File: src/rtl/fpu_req_arbiter_if.sv
// Bundle of the requester, FPU-core and response signals of fpu_req_arbiter.
// slave  : the arbiter itself.
// master : the surrounding requesters / FPU core / response consumer.
interface fpu_req_arbiter_if;
  logic        req0_valid;
  logic        req0_ready;
  logic [2:0]  req0_op;
  logic [63:0] req0_a;
  logic [63:0] req0_b;
  logic        req1_valid;
  logic        req1_ready;
  logic [2:0]  req1_op;
  logic [63:0] req1_a;
  logic [63:0] req1_b;
  logic        fpu_start;
  logic [2:0]  fpu_op;
  logic [63:0] fpu_opa;
  logic [63:0] fpu_opb;
  logic        fpu_done;
  logic [63:0] fpu_result;
  logic [4:0]  fpu_exc;
  logic        rsp_valid;
  logic        rsp_id;
  logic [63:0] rsp_data;
  logic [4:0]  rsp_exc;
  logic        rsp_err;

  modport slave (
    input  req0_valid, req0_op, req0_a, req0_b,
    input  req1_valid, req1_op, req1_a, req1_b,
    input  fpu_done, fpu_result, fpu_exc,
    output req0_ready, req1_ready,
    output fpu_start, fpu_op, fpu_opa, fpu_opb,
    output rsp_valid, rsp_id, rsp_data, rsp_exc, rsp_err
  );

  modport master (
    output req0_valid, req0_op, req0_a, req0_b,
    output req1_valid, req1_op, req1_a, req1_b,
    output fpu_done, fpu_result, fpu_exc,
    input  req0_ready, req1_ready,
    input  fpu_start, fpu_op, fpu_opa, fpu_opb,
    input  rsp_valid, rsp_id, rsp_data, rsp_exc, rsp_err
  );
endinterface

File: src/rtl/fpu_req_arbiter.sv
// Two-requester round-robin front end for a single FPU core, one operation
// in flight. Optional watchdog on the core: define FPU_REQ_TIMEOUT_EN.
//
// state | meaning
// IDLE  | offer ready to the granted requester, latch operation on accept
// ISSUE | one-cycle fpu_start with latched operands
// WAIT  | wait for fpu_done (or watchdog expiry when enabled)
// RESP  | one-cycle rsp_valid with captured result
module fpu_req_arbiter #(
  parameter int unsigned TIMEOUT_CYCLES = 255
) (
  input logic           clk,
  input logic           rst_n,
  fpu_req_arbiter_if.slave bus
);

  typedef enum logic [1:0] {IDLE, ISSUE, WAIT, RESP} state_e;

  state_e      state_q, state_d;
  logic        last_grant_q, last_grant_d;
  logic        id_q, id_d;
  logic [2:0]  op_q, op_d;
  logic [63:0] opa_q, opa_d;
  logic [63:0] opb_q, opb_d;
  logic        rsp_id_q, rsp_id_d;
  logic [63:0] rsp_data_q, rsp_data_d;
  logic [4:0]  rsp_exc_q, rsp_exc_d;
  logic        rsp_err_q, rsp_err_d;
  logic        idle, grant0, grant1;

`ifdef FPU_REQ_TIMEOUT_EN
  logic [7:0]  cnt_q, cnt_d;
  logic        timeout;

  // counter holds the number of completed WAIT cycles
  assign timeout = (cnt_q == 8'(TIMEOUT_CYCLES - 1));
`endif

  // ready is also gated by rst_n so nothing looks acceptable while in reset
  assign idle   = rst_n && (state_q == IDLE);
  assign grant0 = bus.req0_valid && (!bus.req1_valid || last_grant_q);
  assign grant1 = bus.req1_valid && (!bus.req0_valid || !last_grant_q);

  assign bus.req0_ready = idle && grant0;
  assign bus.req1_ready = idle && grant1;
  assign bus.fpu_start  = (state_q == ISSUE);
  assign bus.fpu_op     = op_q;
  assign bus.fpu_opa    = opa_q;
  assign bus.fpu_opb    = opb_q;
  assign bus.rsp_valid  = (state_q == RESP);
  assign bus.rsp_id     = rsp_id_q;
  assign bus.rsp_data   = rsp_data_q;
  assign bus.rsp_exc    = rsp_exc_q;
  assign bus.rsp_err    = rsp_err_q;

  // next-state, operand latch and response capture
  always_comb begin
    state_d      = state_q;
    last_grant_d = last_grant_q;
    id_d         = id_q;
    op_d         = op_q;
    opa_d        = opa_q;
    opb_d        = opb_q;
    rsp_id_d     = rsp_id_q;
    rsp_data_d   = rsp_data_q;
    rsp_exc_d    = rsp_exc_q;
    rsp_err_d    = rsp_err_q;
`ifdef FPU_REQ_TIMEOUT_EN
    cnt_d        = cnt_q;
`endif
    unique case (state_q)
      IDLE: begin
        if (idle && (grant0 || grant1)) begin
          id_d         = grant1;
          last_grant_d = grant1;
          op_d         = grant1 ? bus.req1_op : bus.req0_op;
          opa_d        = grant1 ? bus.req1_a  : bus.req0_a;
          opb_d        = grant1 ? bus.req1_b  : bus.req0_b;
          state_d      = ISSUE;
        end
      end
      ISSUE: begin
        state_d = WAIT;
`ifdef FPU_REQ_TIMEOUT_EN
        cnt_d   = '0;
`endif
      end
      WAIT: begin
`ifdef FPU_REQ_TIMEOUT_EN
        cnt_d = cnt_q + 8'd1;
`endif
        // a done arriving on the expiry cycle still counts as a normal result
        if (bus.fpu_done) begin
          rsp_id_d   = id_q;
          rsp_data_d = bus.fpu_result;
          rsp_exc_d  = bus.fpu_exc;
          rsp_err_d  = 1'b0;
          state_d    = RESP;
        end
`ifdef FPU_REQ_TIMEOUT_EN
        else if (timeout) begin
          rsp_id_d   = id_q;
          rsp_data_d = '0;
          rsp_exc_d  = '0;
          rsp_err_d  = 1'b1;
          state_d    = RESP;
        end
`endif
      end
      RESP: begin
        state_d = IDLE;
      end
      default: begin
        state_d = IDLE;
      end
    endcase
  end

  // state and datapath registers
  always_ff @(posedge clk or negedge rst_n) begin
    if (!rst_n) begin
      state_q      <= IDLE;
      last_grant_q <= 1'b1;
      id_q         <= 1'b0;
      op_q         <= '0;
      opa_q        <= '0;
      opb_q        <= '0;
      rsp_id_q     <= 1'b0;
      rsp_data_q   <= '0;
      rsp_exc_q    <= '0;
      rsp_err_q    <= 1'b0;
    end else begin
      state_q      <= state_d;
      last_grant_q <= last_grant_d;
      id_q         <= id_d;
      op_q         <= op_d;
      opa_q        <= opa_d;
      opb_q        <= opb_d;
      rsp_id_q     <= rsp_id_d;
      rsp_data_q   <= rsp_data_d;
      rsp_exc_q    <= rsp_exc_d;
      rsp_err_q    <= rsp_err_d;
    end
  end

`ifdef FPU_REQ_TIMEOUT_EN
  // watchdog counter
  always_ff @(posedge clk or negedge rst_n) begin
    if (!rst_n) cnt_q <= '0;
    else        cnt_q <= cnt_d;
  end
`endif

endmodule

File: src/flat_wrapper.sv
// flat-port wrapper written by rule: the top's interface ports become plain ports
module fpu_req_arbiter_flat 
#(
  parameter int unsigned TIMEOUT_CYCLES = 255
)
  (clk, rst_n, bus_req0_valid, bus_req0_op, bus_req0_a, bus_req0_b, bus_req1_valid, bus_req1_op, bus_req1_a, bus_req1_b, bus_fpu_done, bus_fpu_result, bus_fpu_exc, bus_req0_ready, bus_req1_ready, bus_fpu_start, bus_fpu_op, bus_fpu_opa, bus_fpu_opb, bus_rsp_valid, bus_rsp_id, bus_rsp_data, bus_rsp_exc, bus_rsp_err);
  fpu_req_arbiter_if bus_i ();
  input logic clk;
  input logic rst_n;
  input wire logic [$bits(bus_i.req0_valid)-1:0] bus_req0_valid;
  input wire logic [$bits(bus_i.req0_op)-1:0] bus_req0_op;
  input wire logic [$bits(bus_i.req0_a)-1:0] bus_req0_a;
  input wire logic [$bits(bus_i.req0_b)-1:0] bus_req0_b;
  input wire logic [$bits(bus_i.req1_valid)-1:0] bus_req1_valid;
  input wire logic [$bits(bus_i.req1_op)-1:0] bus_req1_op;
  input wire logic [$bits(bus_i.req1_a)-1:0] bus_req1_a;
  input wire logic [$bits(bus_i.req1_b)-1:0] bus_req1_b;
  input wire logic [$bits(bus_i.fpu_done)-1:0] bus_fpu_done;
  input wire logic [$bits(bus_i.fpu_result)-1:0] bus_fpu_result;
  input wire logic [$bits(bus_i.fpu_exc)-1:0] bus_fpu_exc;
  output wire logic [$bits(bus_i.req0_ready)-1:0] bus_req0_ready;
  output wire logic [$bits(bus_i.req1_ready)-1:0] bus_req1_ready;
  output wire logic [$bits(bus_i.fpu_start)-1:0] bus_fpu_start;
  output wire logic [$bits(bus_i.fpu_op)-1:0] bus_fpu_op;
  output wire logic [$bits(bus_i.fpu_opa)-1:0] bus_fpu_opa;
  output wire logic [$bits(bus_i.fpu_opb)-1:0] bus_fpu_opb;
  output wire logic [$bits(bus_i.rsp_valid)-1:0] bus_rsp_valid;
  output wire logic [$bits(bus_i.rsp_id)-1:0] bus_rsp_id;
  output wire logic [$bits(bus_i.rsp_data)-1:0] bus_rsp_data;
  output wire logic [$bits(bus_i.rsp_exc)-1:0] bus_rsp_exc;
  output wire logic [$bits(bus_i.rsp_err)-1:0] bus_rsp_err;
  assign bus_i.req0_valid = bus_req0_valid;
  assign bus_i.req0_op = bus_req0_op;
  assign bus_i.req0_a = bus_req0_a;
  assign bus_i.req0_b = bus_req0_b;
  assign bus_i.req1_valid = bus_req1_valid;
  assign bus_i.req1_op = bus_req1_op;
  assign bus_i.req1_a = bus_req1_a;
  assign bus_i.req1_b = bus_req1_b;
  assign bus_i.fpu_done = bus_fpu_done;
  assign bus_i.fpu_result = bus_fpu_result;
  assign bus_i.fpu_exc = bus_fpu_exc;
  assign bus_req0_ready = bus_i.req0_ready;
  assign bus_req1_ready = bus_i.req1_ready;
  assign bus_fpu_start = bus_i.fpu_start;
  assign bus_fpu_op = bus_i.fpu_op;
  assign bus_fpu_opa = bus_i.fpu_opa;
  assign bus_fpu_opb = bus_i.fpu_opb;
  assign bus_rsp_valid = bus_i.rsp_valid;
  assign bus_rsp_id = bus_i.rsp_id;
  assign bus_rsp_data = bus_i.rsp_data;
  assign bus_rsp_exc = bus_i.rsp_exc;
  assign bus_rsp_err = bus_i.rsp_err;
  fpu_req_arbiter #(.TIMEOUT_CYCLES(TIMEOUT_CYCLES)) u_core (.clk(clk), .rst_n(rst_n), .bus(bus_i));
endmodule
File: config.mk
export PLATFORM = ihp-sg13g2
export DESIGN_NAME = fpu_req_arbiter_flat
export DESIGN_NICKNAME = d
export VERILOG_FILES = /design/src/rtl/fpu_req_arbiter_if.sv /design/src/rtl/fpu_req_arbiter.sv /design/src/flat_wrapper.sv
export SDC_FILE = /design/constraint.sdc
export NUM_CORES = 1
export LEC_CHECK = 0
export BUFFER_PORTS_ARGS = -buffer_cell sg13g2_buf_2
export CORE_ASPECT_RATIO = 1.1
export CORE_MARGIN = 20
export CORE_UTILIZATION = 49
export DETAILED_ROUTE_END_ITERATION = 6
export GPL_TIMING_DRIVEN = 0
export PLACE_DENSITY_LB_ADDON = 0.05
export SYNTH_ARGS = -nofsm -noshare
export SYNTH_HDL_FRONTEND = slang
export SYNTH_SLANG_ARGS = --single-unit
File: constraint.sdc
create_clock -name clk -period 2.2 [get_ports clk]
set_input_delay 0.11 -clock clk [delete_from_list [all_inputs] [get_ports clk]]
set_output_delay 0.11 -clock clk [all_outputs]
set_load 0.02 [all_outputs]
File: ihp-sg13g2_excerpts/config.mk
# Some lines of ihp-sg13g2/config.mk
# A value set with ?= is a default, which the design's own settings replace.
export DONT_USE_CELLS += \
sg13g2_lgcp_1 \
sg13g2_sighold \
sg13g2_slgcp_1 \
sg13g2_dfrbp_2
export MIN_ROUTING_LAYER    ?= Metal2
export MAX_ROUTING_LAYER    ?= Metal5
File: ihp-sg13g2_excerpts/tech.lef
# Some lines of ihp-sg13g2/lef/sg13g2_tech.lef
LAYER Metal1
  TYPE ROUTING ;
  DIRECTION HORIZONTAL ;
  PITCH 0.42 ;
  WIDTH 0.16 ;
END Metal1
LAYER Metal2
  TYPE ROUTING ;
  DIRECTION VERTICAL ;
  PITCH 0.48 ;
  WIDTH 0.20 ;
END Metal2
LAYER Metal3
  TYPE ROUTING ;
  DIRECTION HORIZONTAL ;
  PITCH 0.42 ;
  WIDTH 0.20 ;
END Metal3
LAYER Metal4
  TYPE ROUTING ;
  DIRECTION VERTICAL ;
  PITCH 0.48 ;
  WIDTH 0.20 ;
END Metal4
LAYER Metal5
  TYPE ROUTING ;
  DIRECTION HORIZONTAL ;
  PITCH 0.42 ;
  WIDTH 0.20 ;
END Metal5
# Some lines of ihp-sg13g2/lef/sg13g2_stdcell.lef
SITE CoreSite
  CLASS CORE ;
  SIZE 0.48 BY 3.78 ;
END CoreSite
File: ihp-sg13g2_excerpts/setRC.tcl
# Some lines of ihp-sg13g2/setRC.tcl
# Resistance in kohm and capacitance in pF, per um of wire. Final timing uses extracted values instead.
set_layer_rc -layer Metal2 -resistance 2.53519E-03 -capacitance 1.69121E-04
set_layer_rc -layer Metal3 -resistance 1.54329E-03 -capacitance 1.82832E-04
set_layer_rc -layer Metal4 -resistance 6.31424E-04 -capacitance 1.66454E-04
set_layer_rc -layer Metal5 -resistance 6.84051E-04 -capacitance 8.57431E-05
set_wire_rc -signal -resistance 2.07259E-03 -capacitance 1.73072E-04
set_wire_rc -clock -resistance 2.48603E-03 -capacitance 1.44812E-04
File: ihp-sg13g2_excerpts/cells.lib
/* An excerpt, not the whole library; the values are those that the flow read. It holds, for a
   selection of cell families, the type with the most instances after synthesis (run 1). It also
   covers part of the worst setup path after synthesis (run 1). Delay tables are given for some arcs
   of that path. Further tables are examples, with their first few index points only. Other cells,
   attributes and tables are omitted. */
/* ihp-sg13g2/lib/sg13g2_stdcell_typ_1p20V_25C.lib */
library (sg13g2_stdcell_typ_1p20V_25C) {
  delay_model : table_lookup;
  capacitive_load_unit (1,pf);
  leakage_power_unit : "1pW";
  time_unit : "1ns";
  voltage_unit : "1V";
  nom_temperature : 25;
  nom_voltage : 1.2;
  operating_conditions (sg13g2_stdcell_typ_1p20V_25C) {
    process : 1;
    temperature : 25;
    voltage : 1.2;
  }
  power_lut_template (POWER_7x7ds1) {
    variable_1 : input_transition_time;
    variable_2 : total_output_net_capacitance;
  }
  lu_table_template (TIMING_DELAY_7x7ds1) {
    variable_1 : input_net_transition;
    variable_2 : total_output_net_capacitance;
  }
  power_lut_template (passive_POWER_7x1ds1) {
    variable_1 : input_transition_time;
  }
  cell (sg13g2_a22oi_1) {
    area : 10.8486;
    cell_leakage_power : 138.865;
    pin (Y) {
      direction : "output";
      function : "!((A1*A2)+(B1*B2))";
    }
    pin (A1) {
      direction : "input";
      capacitance : 0.00310361;
    }
    pin (A2) {
      direction : "input";
      capacitance : 0.00309569;
    }
    pin (B1) {
      direction : "input";
      capacitance : 0.00303787;
    }
    pin (B2) {
      direction : "input";
      capacitance : 0.00301539;
    }
  }
  cell (sg13g2_buf_16) {
    area : 45.36;
    pin (X) {
      direction : "output";
      function : "A";
      timing () {
        related_pin : "A";
        timing_sense : positive_unate;
        timing_type : combinational;
        cell_rise (TIMING_DELAY_7x7ds1) {
          index_1 ("0.0186, 0.0966, 0.174, 0.3294, 0.6408, 1.263, 2.5074");
          index_2 ("0.001, 0.3744, 0.624, 1.0368, 1.728, 2.88, 4.8");
          values ( \
            "0.0559696, 0.129942, 0.174003, 0.246122, 0.366899, 0.567565, 0.901839", \
            "0.09361, 0.168776, 0.212744, 0.284899, 0.405533, 0.606663, 0.940961", \
            "0.118026, 0.195208, 0.238981, 0.311206, 0.431669, 0.632459, 0.966917", \
            "0.153532, 0.234971, 0.278392, 0.350112, 0.470125, 0.670778, 1.00496", \
            "0.20233, 0.294003, 0.336776, 0.408536, 0.527923, 0.72739, 1.06152", \
            "0.267844, 0.375442, 0.419163, 0.490642, 0.60992, 0.808407, 1.14129", \
            "0.357741, 0.487835, 0.534002, 0.609052, 0.728364, 0.926306, 1.25873" \
          );
        }
      }
    }
    pin (A) {
      direction : "input";
      capacitance : 0.0170499;
    }
  }
  cell (sg13g2_dfrbpq_1) {
    area : 48.9888;
    cell_leakage_power : 510.516;
    pin (Q) {
      direction : "output";
      function : "IQ";
    }
    pin (CLK) {
      direction : "input";
      capacitance : 0.00276968;
      internal_power () {
        rise_power (passive_POWER_7x1ds1) {
          index_1 ("0.0186, 0.0966, 0.174");
          values ( \
            "0.0110468, 0.0106605, 0.0106869" \
          );
        }
      }
    }
    pin (D) {
      direction : "input";
      capacitance : 0.00141962;
    }
    pin (RESET_B) {
      direction : "input";
      capacitance : 0.00508666;
    }
    ff (IQ,IQN) {
      clear : "RESET_B'";
      clocked_on : "CLK";
      next_state : "D";
    }
  }
  cell (sg13g2_nand2_1) {
    area : 7.2576;
    cell_leakage_power : 81.2456;
    pin (Y) {
      direction : "output";
      function : "!(A*B)";
      internal_power () {
        related_pin : "B";
        rise_power (POWER_7x7ds1) {
          index_1 ("0.0186, 0.0966, 0.174");
          index_2 ("0.001, 0.0234, 0.039");
          values ( \
            "0.00191815, 0.00206323, 0.00203896", \
            "0.00176814, 0.00192937, 0.00193448", \
            "0.00188254, 0.00186873, 0.00190522" \
          );
        }
      }
    }
    pin (A) {
      direction : "input";
      capacitance : 0.00288593;
    }
    pin (B) {
      direction : "input";
      capacitance : 0.00297812;
    }
  }
  cell (sg13g2_nor2_2) {
    area : 10.8864;
    pin (Y) {
      direction : "output";
      function : "!(A+B)";
      timing () {
        related_pin : "A";
        timing_sense : negative_unate;
        timing_type : combinational;
        cell_rise (TIMING_DELAY_7x7ds1) {
          index_1 ("0.0186, 0.0966, 0.174, 0.3294, 0.6408, 1.263, 2.5074");
          index_2 ("0.001, 0.0234, 0.039, 0.0648, 0.108, 0.18, 0.3");
          values ( \
            "0.0393946, 0.106203, 0.15156, 0.226241, 0.351065, 0.55913, 0.905332", \
            "0.0627281, 0.136898, 0.183051, 0.258155, 0.383367, 0.591488, 0.938075", \
            "0.0745904, 0.16073, 0.209575, 0.286174, 0.411712, 0.620061, 0.966714", \
            "0.0886413, 0.198483, 0.254663, 0.338018, 0.468399, 0.678387, 1.02547", \
            "0.103554, 0.253653, 0.325128, 0.424193, 0.570256, 0.792368, 1.14477", \
            "0.12346, 0.326083, 0.422011, 0.551189, 0.728166, 0.984079, 1.36435", \
            "0.151259, 0.4223, 0.551574, 0.725507, 0.961217, 1.27751, 1.72753" \
          );
        }
      }
    }
    pin (A) {
      direction : "input";
      capacitance : 0.00580332;
    }
    pin (B) {
      direction : "input";
      capacitance : 0.00560432;
    }
  }
}
Cells and area after synthesis (run 1), for the excerpt's cell types.
Instances and area: nand2_1 (number 264, total area 1916.0 um^2); dfrbpq_1 (number 205, total area 10042.7 um^2); a22oi_1 (number 131, total area 1421.2 um^2); buf_16 (number 1, total area 45.4 um^2); nor2_2 (number 1, total area 10.9 um^2); other types (17) (number 137, total area 2293.4 um^2); all cells (number 739, total area 15729.5 um^2).

Cell delays on the worst setup path before layout (run 1). Ideal clock, no wire load.

Kind: reg-to-reg. Launch clock arrival: 0.0000 ns.

Arcs: dfrbpq_1 (pins CLK to Q, transitions rise to fall, input slew 0.0000 ns, load 0.0185 pF, cell delay 0.1881 ns); nor2_2 (pins A to Y, transitions fall to rise, input slew 0.0646 ns, load 0.0113 pF, cell delay 0.0858 ns); and4_1 (pins C to X, transitions rise to rise, input slew 0.0711 ns, load 0.0087 pF, cell delay 0.1834 ns); buf_8 (pins A to X, transitions rise to rise, input slew 0.0607 ns, load 0.0420 pF, cell delay 0.0924 ns); buf_16 (pins A to X, transitions rise to rise, input slew 0.0359 ns, load 0.0648 pF, cell delay 0.0770 ns); buf_8 (pins A to X, transitions rise to rise, input slew 0.0307 ns, load 0.0315 pF, cell delay 0.0737 ns); a22oi_1 (pins A2 to Y, transitions rise to fall, input slew 0.0296 ns, load 0.0029 pF, cell delay 0.0606 ns); nand2_1 (pins B to Y, transitions fall to rise, input slew 0.0595 ns, load 0.0014 pF, cell delay 0.0413 ns).

Arrival time: 0.8025 ns. Required time: 2.0818 ns. Path slack: 1.2793 ns.

==> results of run 1 <==
[kinds of logic after synthesis]
logic type	after synthesis	share of synthesized area, %
compound gates	133	9.173
flops	205	63.85
buf+inv	55	5.906
simple gates	274	12.86
mux	70	8.074
xor+xnor	1	0.09228
other cells	1	0.04614
[power groups by stage]
stage	Combinational [mW]	Sequential (mW)	Clock (mW)
4_1_cts	5.25	8.08	3.12
5_1_grt	5.80	8.27	3.26
3_3_place_gp	4.73	8.09	0
3_5_place_dp	4.90	8.08	0
2_1_floorplan	1.64	8.97	0
6_report	5.48	8.17	3.15
[cell type report]
| cell class | count | area [sq um] |
|---|---|---|
| buffer | 54 | 923.5 |
| clock buffer | 34 | 1412 |
| fill | 989 | 5109 |
| inverter | 1 | 5.443 |
| multi-input combinational | 478 | 4756 |
| sequential | 205 | 10040 |
| tie | 1 | 7.258 |
| timing repair buffer | 857 | 9306 |
[cell usage in the layout (no fill, tap or decap)]
cell type      netlist  layout
buf_16               1      29
nand2_1            264     264
a21o_1               1       1
and2_1               1       1
mux2_1              70      70
nand3b_1             1       1
a21oi_1              1       1
and4_1               2       2
a22oi_1            131     131
dfrbpq_1           205     205
buf_4                7       7
buf_1                2      86
nor2b_1              1       1
dlygate4sd3_1        0     232
buf_8               25      31
nand2b_1             1       1
xor2_1               1       1
tielo                1       1
nand3_1              2       2
or2_1                1       1
buf_2               19     560
inv_1                1       1
nor2_2               1       1
[what timing repair did]
action	4_1_cts	5_1_grt
hold endpoints to repair	173	27
hold buffers	205	27
resized for setup	0	1
endpoints found under the setup margin	0	36
setup buffers	0	0
[worst max path at each step]
stage                            startpoint                     end  slack (ns)  cells past startpoint
after global placement                rst_n  u_core.bus.fpu_opb[23]       -1.11                      7
after CTS                             rst_n  u_core.bus.fpu_opa[49]        0.08                     13
after detailed placement              rst_n  u_core.bus.fpu_opa[54]       -0.20                     13
final                                 rst_n  u_core.bus.fpu_opa[17]        0.10                     12
after global routing                  rst_n  u_core.bus.fpu_opa[17]        0.02                     12
after floorplan           u_core.state_q[0]  u_core.bus.fpu_opa[59]        1.28                      7
[registers in the layout (all words and copies together) (netlist names)]
name and count:
u_core.bus.fpu_opa 64, u_core.bus.fpu_opb 64, u_core.bus.rsp_data 64, u_core.bus.rsp_exc 5, u_core.bus.fpu_op 3, u_core.state_q 2
u_core.bus.rsp_id 1, u_core.id_q 1, u_core.last_grant_q 1
[per-layer routing]
layer,vias up,GRT usage (%),wire [um]
Metal1,4536,-,-
Metal2,4890,38.97,31050
Metal3,443,25.55,27910
Metal4,7,0.7628,3263
Metal5,-,0,28
[critical path: cells and delay by family]
family | cells | cell delay, ns
simple gates | 2 | 0.29
compound gates | 1 | 0.15
buf+inv | 9 | 1.72
[through the flow]
| stage | utilization [%] | worst slack, ns | cell area, sq um | power [mW] |
|---|---|---|---|---|
| 3_3_place_gp | 65.38 | -1.113 | 20630 | 12.81 |
| 4_1_cts | 82.41 | 0.08156 | 26010 | 16.45 |
| 3_5_place_dp | 67.33 | -0.2003 | 21250 | 12.99 |
| 6_report | 83.81 | 0.1008 | 26450 | 16.79 |
| 2_1_floorplan | - | 1.279 | 15730 | 10.61 |
| 5_1_grt | 83.81 | 0.01856 | 26450 | 17.33 |
==> results.toml, run 1 <==
[timing]
rsz0062_at_grt = "false"
slew_viol_final = 0
fmax_mhz = 476.4
holdWs_ns = 0.009503
fin_crit_sh_pct = 95.42
tightest_slew_ns = 0.3735
skew_ns = 0.01185
fin_crit_ns = 2.099
hold_viol_final = 0
finalSetupTns_ns = 0
timing.slew.headroom_pct = 85.10
setup_viol = 0
drv_fanout = 0

[power]
p_sw_share_pct = 28.33
p_switching_mw = 4.756
combPwrFrac_pct = 32.6
ir_drop_uv = 12190
clkPwrFrac_pct = 18.7
power_density_mw_per_mm2 = 634.7
power_frac_seq_pct = 48.6
p_int_mw = 12.03
p_leak_nw = 632.9

[logic_synthesis]
synth.largest_area_cell = "dfrbpq_1"
synth_area_leaders = "dfrbpq_1 (64%), nand2_1 (12%), a22oi_1 (9.0%)"
yosysTopAreaCellShare_pct = 63.85
syn_inst = 739
netlist_area_sq_mm = 0.01573
synth_seq_cells = 205
synth_most_common_cell = "nand2_1"
ys_warn_count = 1
syn_area_per_cell_sq_um = 21.29
synthTopCellsByCount = "nand2_1 (264), dfrbpq_1 (205), a22oi_1 (131)"
synth.distinct_cells = 22
synth_nets = 1075
ys.flop_type = "dfrbpq_1"
ys_seq_area_share_pct = 63.85

[floorplan]
coreArea_sq_mm = 0.03156
num_io_pins = 542
initial_core_util_pct = 49.85
dieWidth_um = 210.9
dieArea_sq_mm = 0.04806
die_h_um = 227.9
tap_cells = 0
fp-row-count = 49

[detailed_routing]
drcViolationCount = 0
route.vias.total = 9876
routed_via_density = 6.059
firstDrtPassIters = 5
wire_per_inst_um = 38.20
drt_iter0_drc = 895
routed_wl_mm = 62.26
detail-route-antenna-nets = 0

[finish]
area_growth_pct = 68.12
fin_nets = 1965
stdcell_count = 1630
drive_gt1_share_pct = 38.53
n_antenna_cell = 0

[global_routing]
antenna_found_initial = 0
grt_overflow = 0
grt_pass1_wl_mm = 84.02
grt_pass1_vias = 9840
grt_max_degree = 9
grt_use_total_pct = 15.91

[worst_hold_path]
hold_depth = 3
hold_end = "u_core.bus.fpu_opb[47]"
min_from = "bus_req1_b[47]"
hold_class = "in -> reg"

[place]
portBuffers = 540
routabilityCongestion = 0.6588
place_inst = 1364
dp_hpwl_mm = 43.53

[clocking]
cts_buffers = 31
path_clk_slew_ns = 0.03
cts-htree-levels = 2
cts.sinks = 205
worstSkewPairLatency_ns = 0.31
tritoncts = "built"
clock_path_buffers = 3
cts-root-buf = "buf_8"

[critical_path]
cpMostUsedCell = "buf_1"
crit_chain = "buf_2, buf_1, buf_1, buf_1, buf_1, and4_1, buf_8, buf_4, buf_1, a22oi_1, nand2_1, dlygate4sd3_1"
r2r_start = "u_core.state_q[0]"
r2r_slack_ns = 0.53
worstSetupPathType = "in -> reg"
slowest_stage = "dlygate4sd3_1"
crit_fanout = 8
r2r_end = "u_core.bus.fpu_opa[17]"
slowest_delay_ns = 0.39
end_kind = "register"
crit_path_start_kind = "primary input"
cp.required_ns = 2.38
rr_worst_depth = 8
arrival_ns = 2.28

[flow_run]
maxCapViolations = 0

[run_status]
status = "complete, no violations"
(Power assumes the default switching activity.)
==> inputs of run 2 (changes only) <==
ABC_AREA = 1   (was not set)
CORE_UTILIZATION = 50   (was 49)
PLACE_DENSITY = 0.85   (was not set)
PLACE_DENSITY_LB_ADDON = not set   (was 0.05)
TNS_END_PERCENT = 50   (was not set)
==> run 2 against run 1 <==
Net effect:
- worst hold slack better by 0.013 ns
- non-clock buffer count is 102 lower
- via count is 20% higher
- setup slack better by 0.15 ns
- global-route usage is 0.70 points lower
- die area is 14% higher
- combinational power is 4.4% higher
- routed wire length is 9.6% higher
- cell count is 18% higher
- clock skew is 0.0054 ns lower
- final area is 1.5% higher
- sequential power is 0.6% lower
==> results.toml, run 2 <==
[finish]
area_growth_pct = 42.05
fin_nets = 2265
layout_commonest_cell = "buf_2"
layout_common_cells = "buf_2 (583), nand2_1 (528), nand3_1 (265)"
drive_gt1_share_pct = 33.73
n_antenna_cell = 0

[logic_synthesis]
synth_most_common_cell = "nand2_1"
synth.largest_area_cell = "dfrbpq_1"
ys_seq_area_share_pct = 53.15
synth_nets = 1522
syn_inst = 1186
synth_seq_cells = 205
netlist_area_sq_mm = 0.01889
synth.distinct_cells = 17
synth_area_leaders = "dfrbpq_1 (53%), nand2_1 (20%), nand3_1 (13%)"
syn_area_per_cell_sq_um = 15.93
ys_warn_count = 1
yosysTopAreaCellShare_pct = 53.15
ys.flop_type = "dfrbpq_1"
synthTopCellsByCount = "nand2_1 (528), nand3_1 (265), dfrbpq_1 (205)"

[clocking]
worstSkewPairLatency_ns = 0.30
cts-root-buf = "buf_8"
path_clk_slew_ns = 0.03
cts_setup_buffers = 0
cts-htree-levels = 2
cts.sinks = 205
clock_path_buffers = 3
cts_buffers = 31
tritoncts = "built"

[floorplan]
fp-row-count = 53
dieWidth_um = 225.3
initial_core_util_pct = 51.03
dieArea_sq_mm = 0.05495
num_io_pins = 542
coreArea_sq_mm = 0.03702
tap_cells = 0
die_h_um = 243.9

[power]
ir_drop_uv = 37510
clkPwrFrac_pct = 18.8
combPwrFrac_pct = 33.6
power_mw = 17.03
power_frac_seq_pct = 47.7
power_density_mw_per_mm2 = 634.7
p_int_mw = 11.84
p_sw_share_pct = 30.50
p_switching_mw = 5.195
p_leak_nw = 880.3

[critical_path]
worstSetupPathType = "in -> reg"
crit_fanout = 8
arrival_ns = 2.12
crit_path_start_kind = "primary input"
cp.required_ns = 2.37
end_kind = "register"

[global_routing]
grt_pass1_wl_mm = 93.09
grt_overflow = 0
grt_max_degree = 9
grt_pass1_vias = 11440
grt_use_total_pct = 15.21
antenna_found_initial = 0

[flow_run]
maxCapViolations = 0

[timing]
hold_viol_final = 0
timing.slew.headroom_pct = 81.99
setup_viol = 0
rsz0062_at_grt = "false"
fin_crit_ns = 1.950
slew_viol_final = 0
skew_ns = 0.006423
holdWs_ns = 0.02247
fmax_mhz = 512.8
drv_fanout = 0
fin_crit_sh_pct = 88.64
tightest_slew_ns = 0.4515

[detailed_routing]
routed_via_density = 6.129
firstDrtPassIters = 4
routed_wl_mm = 68.22
route.vias.total = 11830
wire_per_inst_um = 35.35
drcViolationCount = 0
detail-route-antenna-nets = 0
drt_iter0_drc = 1035

[place]
portBuffers = 539
routabilityCongestion = 0.6444
dp_hpwl_mm = 49.97

[run_status]
status = "complete, no violations"

[worst_hold_path]
hold_class = "in -> reg"
-- run 2: logic make-up after synthesis --
family	count (synthesis)	share of synthesized area, %
simple gates	802	33.42
flops	205	53.15
buf+inv	106	6.588
mux	69	6.626
compound gates	3	0.1729
other cells	1	0.03841
-- run 2: through the flow --
| step | setup TNS, ns | util, % | cells | setup WS [ns] | cell area (sq um) |
|---|---|---|---|---|---|
| 5_1_grt | 0 | 72.49 | 1930 | 0.08548 | 26840 |
| 3_3_place_gp | -261.13 | 64.24 | 1725 | -1.159 | 23780 |
| 4_1_cts | 0 | 72.11 | 1922 | 0.02537 | 26700 |
| 2_1_floorplan | 0 | - | 1186 | 1.254 | 18890 |
| 3_5_place_dp | -73.53 | 66.79 | 1855 | -0.8271 | 24730 |
| 6_report | 0 | 72.49 | 1930 | 0.2500 | 26840 |
-- run 2: final timing paths --
check                      cells after the start                 endpoint  slack [ns]              startpoint
setup / recovery                              17   u_core.bus.fpu_opb[21]        0.25                   rst_n
hold / removal                                 2  u_core.bus.rsp_data[57]        0.02      bus_fpu_result[57]
setup reg to reg                              13   u_core.bus.fpu_opb[34]        0.47     u_core.last_grant_q
hold reg to reg                                2   u_core.bus.fpu_opb[27]        0.29  u_core.bus.fpu_opb[27]
max in group asynchronous                      5  u_core.bus.rsp_data[59]        1.03                   rst_n
min in group asynchronous                      2      u_core.last_grant_q        0.24                   rst_n
-- run 2: critical path, cell delays in order --
cell and delay, ns:
buf_2 0.15, buf_1 0.16, buf_2 0.20, buf_2 0.20
inv_1 0.05, nor3_1 0.12, nand2_2 0.09, buf_8 0.08
buf_2 0.15, nand2_2 0.06, buf_8 0.08, buf_8 0.08
buf_4 0.16, buf_8 0.11, buf_1 0.15, nand2_1 0.11
nand2_1 0.06
-- run 2: final cells by class --
class,instances,area (sq um)
fill,1604,10180
sequential,205,10040
timing repair buffer,710,6534
multi-input combinational,874,7599
buffer,99,1205
tie,1,7.258
clock buffer,34,1412
inverter,7,39.92
-- run 2: repair_timing --
action,4_1_cts,5_1_grt
resized for setup,5,0
endpoints found under the setup margin,87,47
gates cloned,0,0
hold buffers,34,9
endpoints found under the hold margin,34,9
-- run 2: layer usage --
layer   routed length (um)  track usage, %
Metal2               34070           38.24
Metal5                  73               0
Metal4                4924           1.183
Metal3               29150           23.34
-- run 2: power by group through the flow --
stage | clock, mW | combinational [mW] | sequential [mW]
after CTS | 3.13 | 5.55 | 8.02
after detailed placement | 0 | 5.44 | 8.01
after floorplan | 0 | 2.01 | 8.87
after global routing | 3.30 | 6.07 | 8.21
after global placement | 0 | 5.15 | 7.98
final | 3.20 | 5.72 | 8.12
==> inputs of run 3 (changes only) <==
==> constraint.sdc (replaced) <==
create_clock -name clk -period 2.2 [get_ports clk]
set_input_delay 0.22 -clock clk [delete_from_list [all_inputs] [get_ports clk]]
set_output_delay 0.22 -clock clk [all_outputs]
set_load 0.02 [all_outputs]
==> run 3 against run 2 <==
Net effect:
- die area unchanged
- total power down 2.1%
- combinational power down 3.7%
- critical endpoint is now bus_req1_ready
- largest cell class unchanged
- largest power group unchanged
==> results.toml, run 3 (same netlist as run 2, synthesis figures left out) <==
[clocking]
cts-htree-levels = 2
clock_path_buffers = 3
worstSkewPairLatency_ns = 0.30
cts_buffers = 31
cts-root-buf = "buf_8"
cts.sinks = 205
tritoncts = "built"
path_clk_slew_ns = 0.03
hold_buffers = 0

[timing]
drv_fanout = 0
setup_viol = 0
fmax_mhz = 491.0
hold_viol_final = 0
fin_crit_sh_pct = 92.58
timing.slew.headroom_pct = 82.17
slew_viol_final = 0
finalSetupTns_ns = 0
fin_crit_ns = 2.037
skew_ns = 0.004476
tightest_slew_ns = 0.4471
rsz0062_at_grt = "false"
holdWs_ns = 0.1117

[global_routing]
grt_use_total_pct = 14.22
grt_max_degree = 9
grt_pass1_vias = 11130
grt_pass1_wl_mm = 87.69
grt_overflow = 0
antenna_found_initial = 0

[critical_path]
crit_path_start_kind = "primary input"
crit_path_end = "bus_req1_ready"
r2r_start = "u_core.last_grant_q"
r2r_slack_ns = 0.47
crit_fanout = 8
arrival_ns = 1.82
crit_start = "rst_n"
worstSetupPathType = "in -> out"
rr_worst_depth = 13
r2r_end = "u_core.bus.fpu_opb[21]"
end_kind = "output pin"
cp.required_ns = 1.98

[detailed_routing]
drt_iter0_drc = 825
route.vias.total = 11040
firstDrtPassIters = 5
wire_per_inst_um = 32.53
drcViolationCount = 0
routed_wl_mm = 61.39
detail-route-antenna-nets = 0
routed_via_density = 5.852

[place]
routabilityCongestion = 0.6444
dp_hpwl_mm = 49.97
portBuffers = 539
place_inst = 1855

[power]
p_leak_nw = 897.4
power_mw = 16.67
ir_drop_uv = 37380
power_density_mw_per_mm2 = 637.7

[run_status]
status = "complete, no violations"

[finish]
layout_commonest_cell = "buf_2"
seq_area_sq_mm = 0.01004
layout_common_cells = "buf_2 (583), nand2_1 (528), nand3_1 (265)"
fin_nets = 2222
finalCoreUtilization_pct = 70.62
fillCellCount = 1703
drive_gt1_share_pct = 34.55
area_growth_pct = 38.38
n_antenna_cell = 0
stdcell_count = 1887
multi_input_area_sq_mm = 0.007599

[floorplan]
die_h_um = 243.9
tap_cells = 0
dieArea_sq_mm = 0.05495
num_io_pins = 542
fp-row-count = 53
coreArea_sq_mm = 0.03702
initial_core_util_pct = 51.03
dieWidth_um = 225.3

[flow_run]
maxCapViolations = 0

[worst_hold_path]
hold_class = "in -> reg"
hold_depth = 2
==> run 3: cell count changes in the layout (fill, tap and decap cells not counted) <==
cell / before / now
buf_1: 154 / 153
buf_4: 6 / 7
dlygate4sd3_1: 43 / 0
==> run 3: critical path, cell delays in order <==
cell	delay, ns
buf_2	0.15
buf_1	0.16
buf_2	0.19
buf_4	0.17
inv_1	0.04
nor3_1	0.12
nand2_2	0.09
buf_8	0.08
buf_2	0.15
buf_4	0.12
buf_2	0.14
inv_1	0.06
buf_2	0.12
==> run 3: layer usage <==
| metal | GRT usage [%] | wire length [um] |
|---|---|---|
| Metal4 | 0.6482 | 2881 |
| Metal5 | 0 | 24 |
| Metal2 | 35.35 | 31090 |
| Metal3 | 22.46 | 27390 |
==> run 3: what timing repair did <==
action                                  CTS  global route
cloned                                    0             0
setup buffers                             0             0
resized for setup                         5             2
endpoints found under the setup margin  123            26
==> run 3: cell type report <==
cell class / instances / share of cell area, %
Inverter: 7 / 0.1527
Timing Repair Buffer: 667 / 22.33
Sequential cell: 205 / 38.41
Multi-Input combinational cell: 874 / 29.07
Buffer: 99 / 4.608
Tie cell: 1 / 0.02776
Clock buffer: 34 / 5.399
==> run 3: worst min path at each step <==
stage	endpoint	from	slack, ns
final	u_core.bus.rsp_data[2]	bus_fpu_result[2]	0.11
after global routing	u_core.bus.rsp_data[2]	bus_fpu_result[2]	0.09
after CTS	u_core.bus.rsp_data[31]	bus_fpu_result[31]	0.1
after detailed placement	u_core.bus.fpu_opb[27]	u_core.bus.fpu_opb[27]	0.29
after global placement	u_core.bus.rsp_id	u_core.bus.rsp_id	0.28
after floorplan	u_core.bus.rsp_id	u_core.id_q	0.28
==> run 3: power breakdown <==
part | total (mW) | internal [mW] | switching (mW)
Clock | 3.13 | 2.04 | 1.09
Sequential | 8.03 | 7.43 | 0.608
Combinational | 5.51 | 2.33 | 3.18
==> run 3: stage by stage <==
stage,instance area [sq um],setup WS (ns)
after CTS,26130,0.06338
after detailed placement,24730,-0.9371
after floorplan,18890,1.221
after global placement,23780,-1.269
final,26140,0.1633
after global routing,26140,0.01587
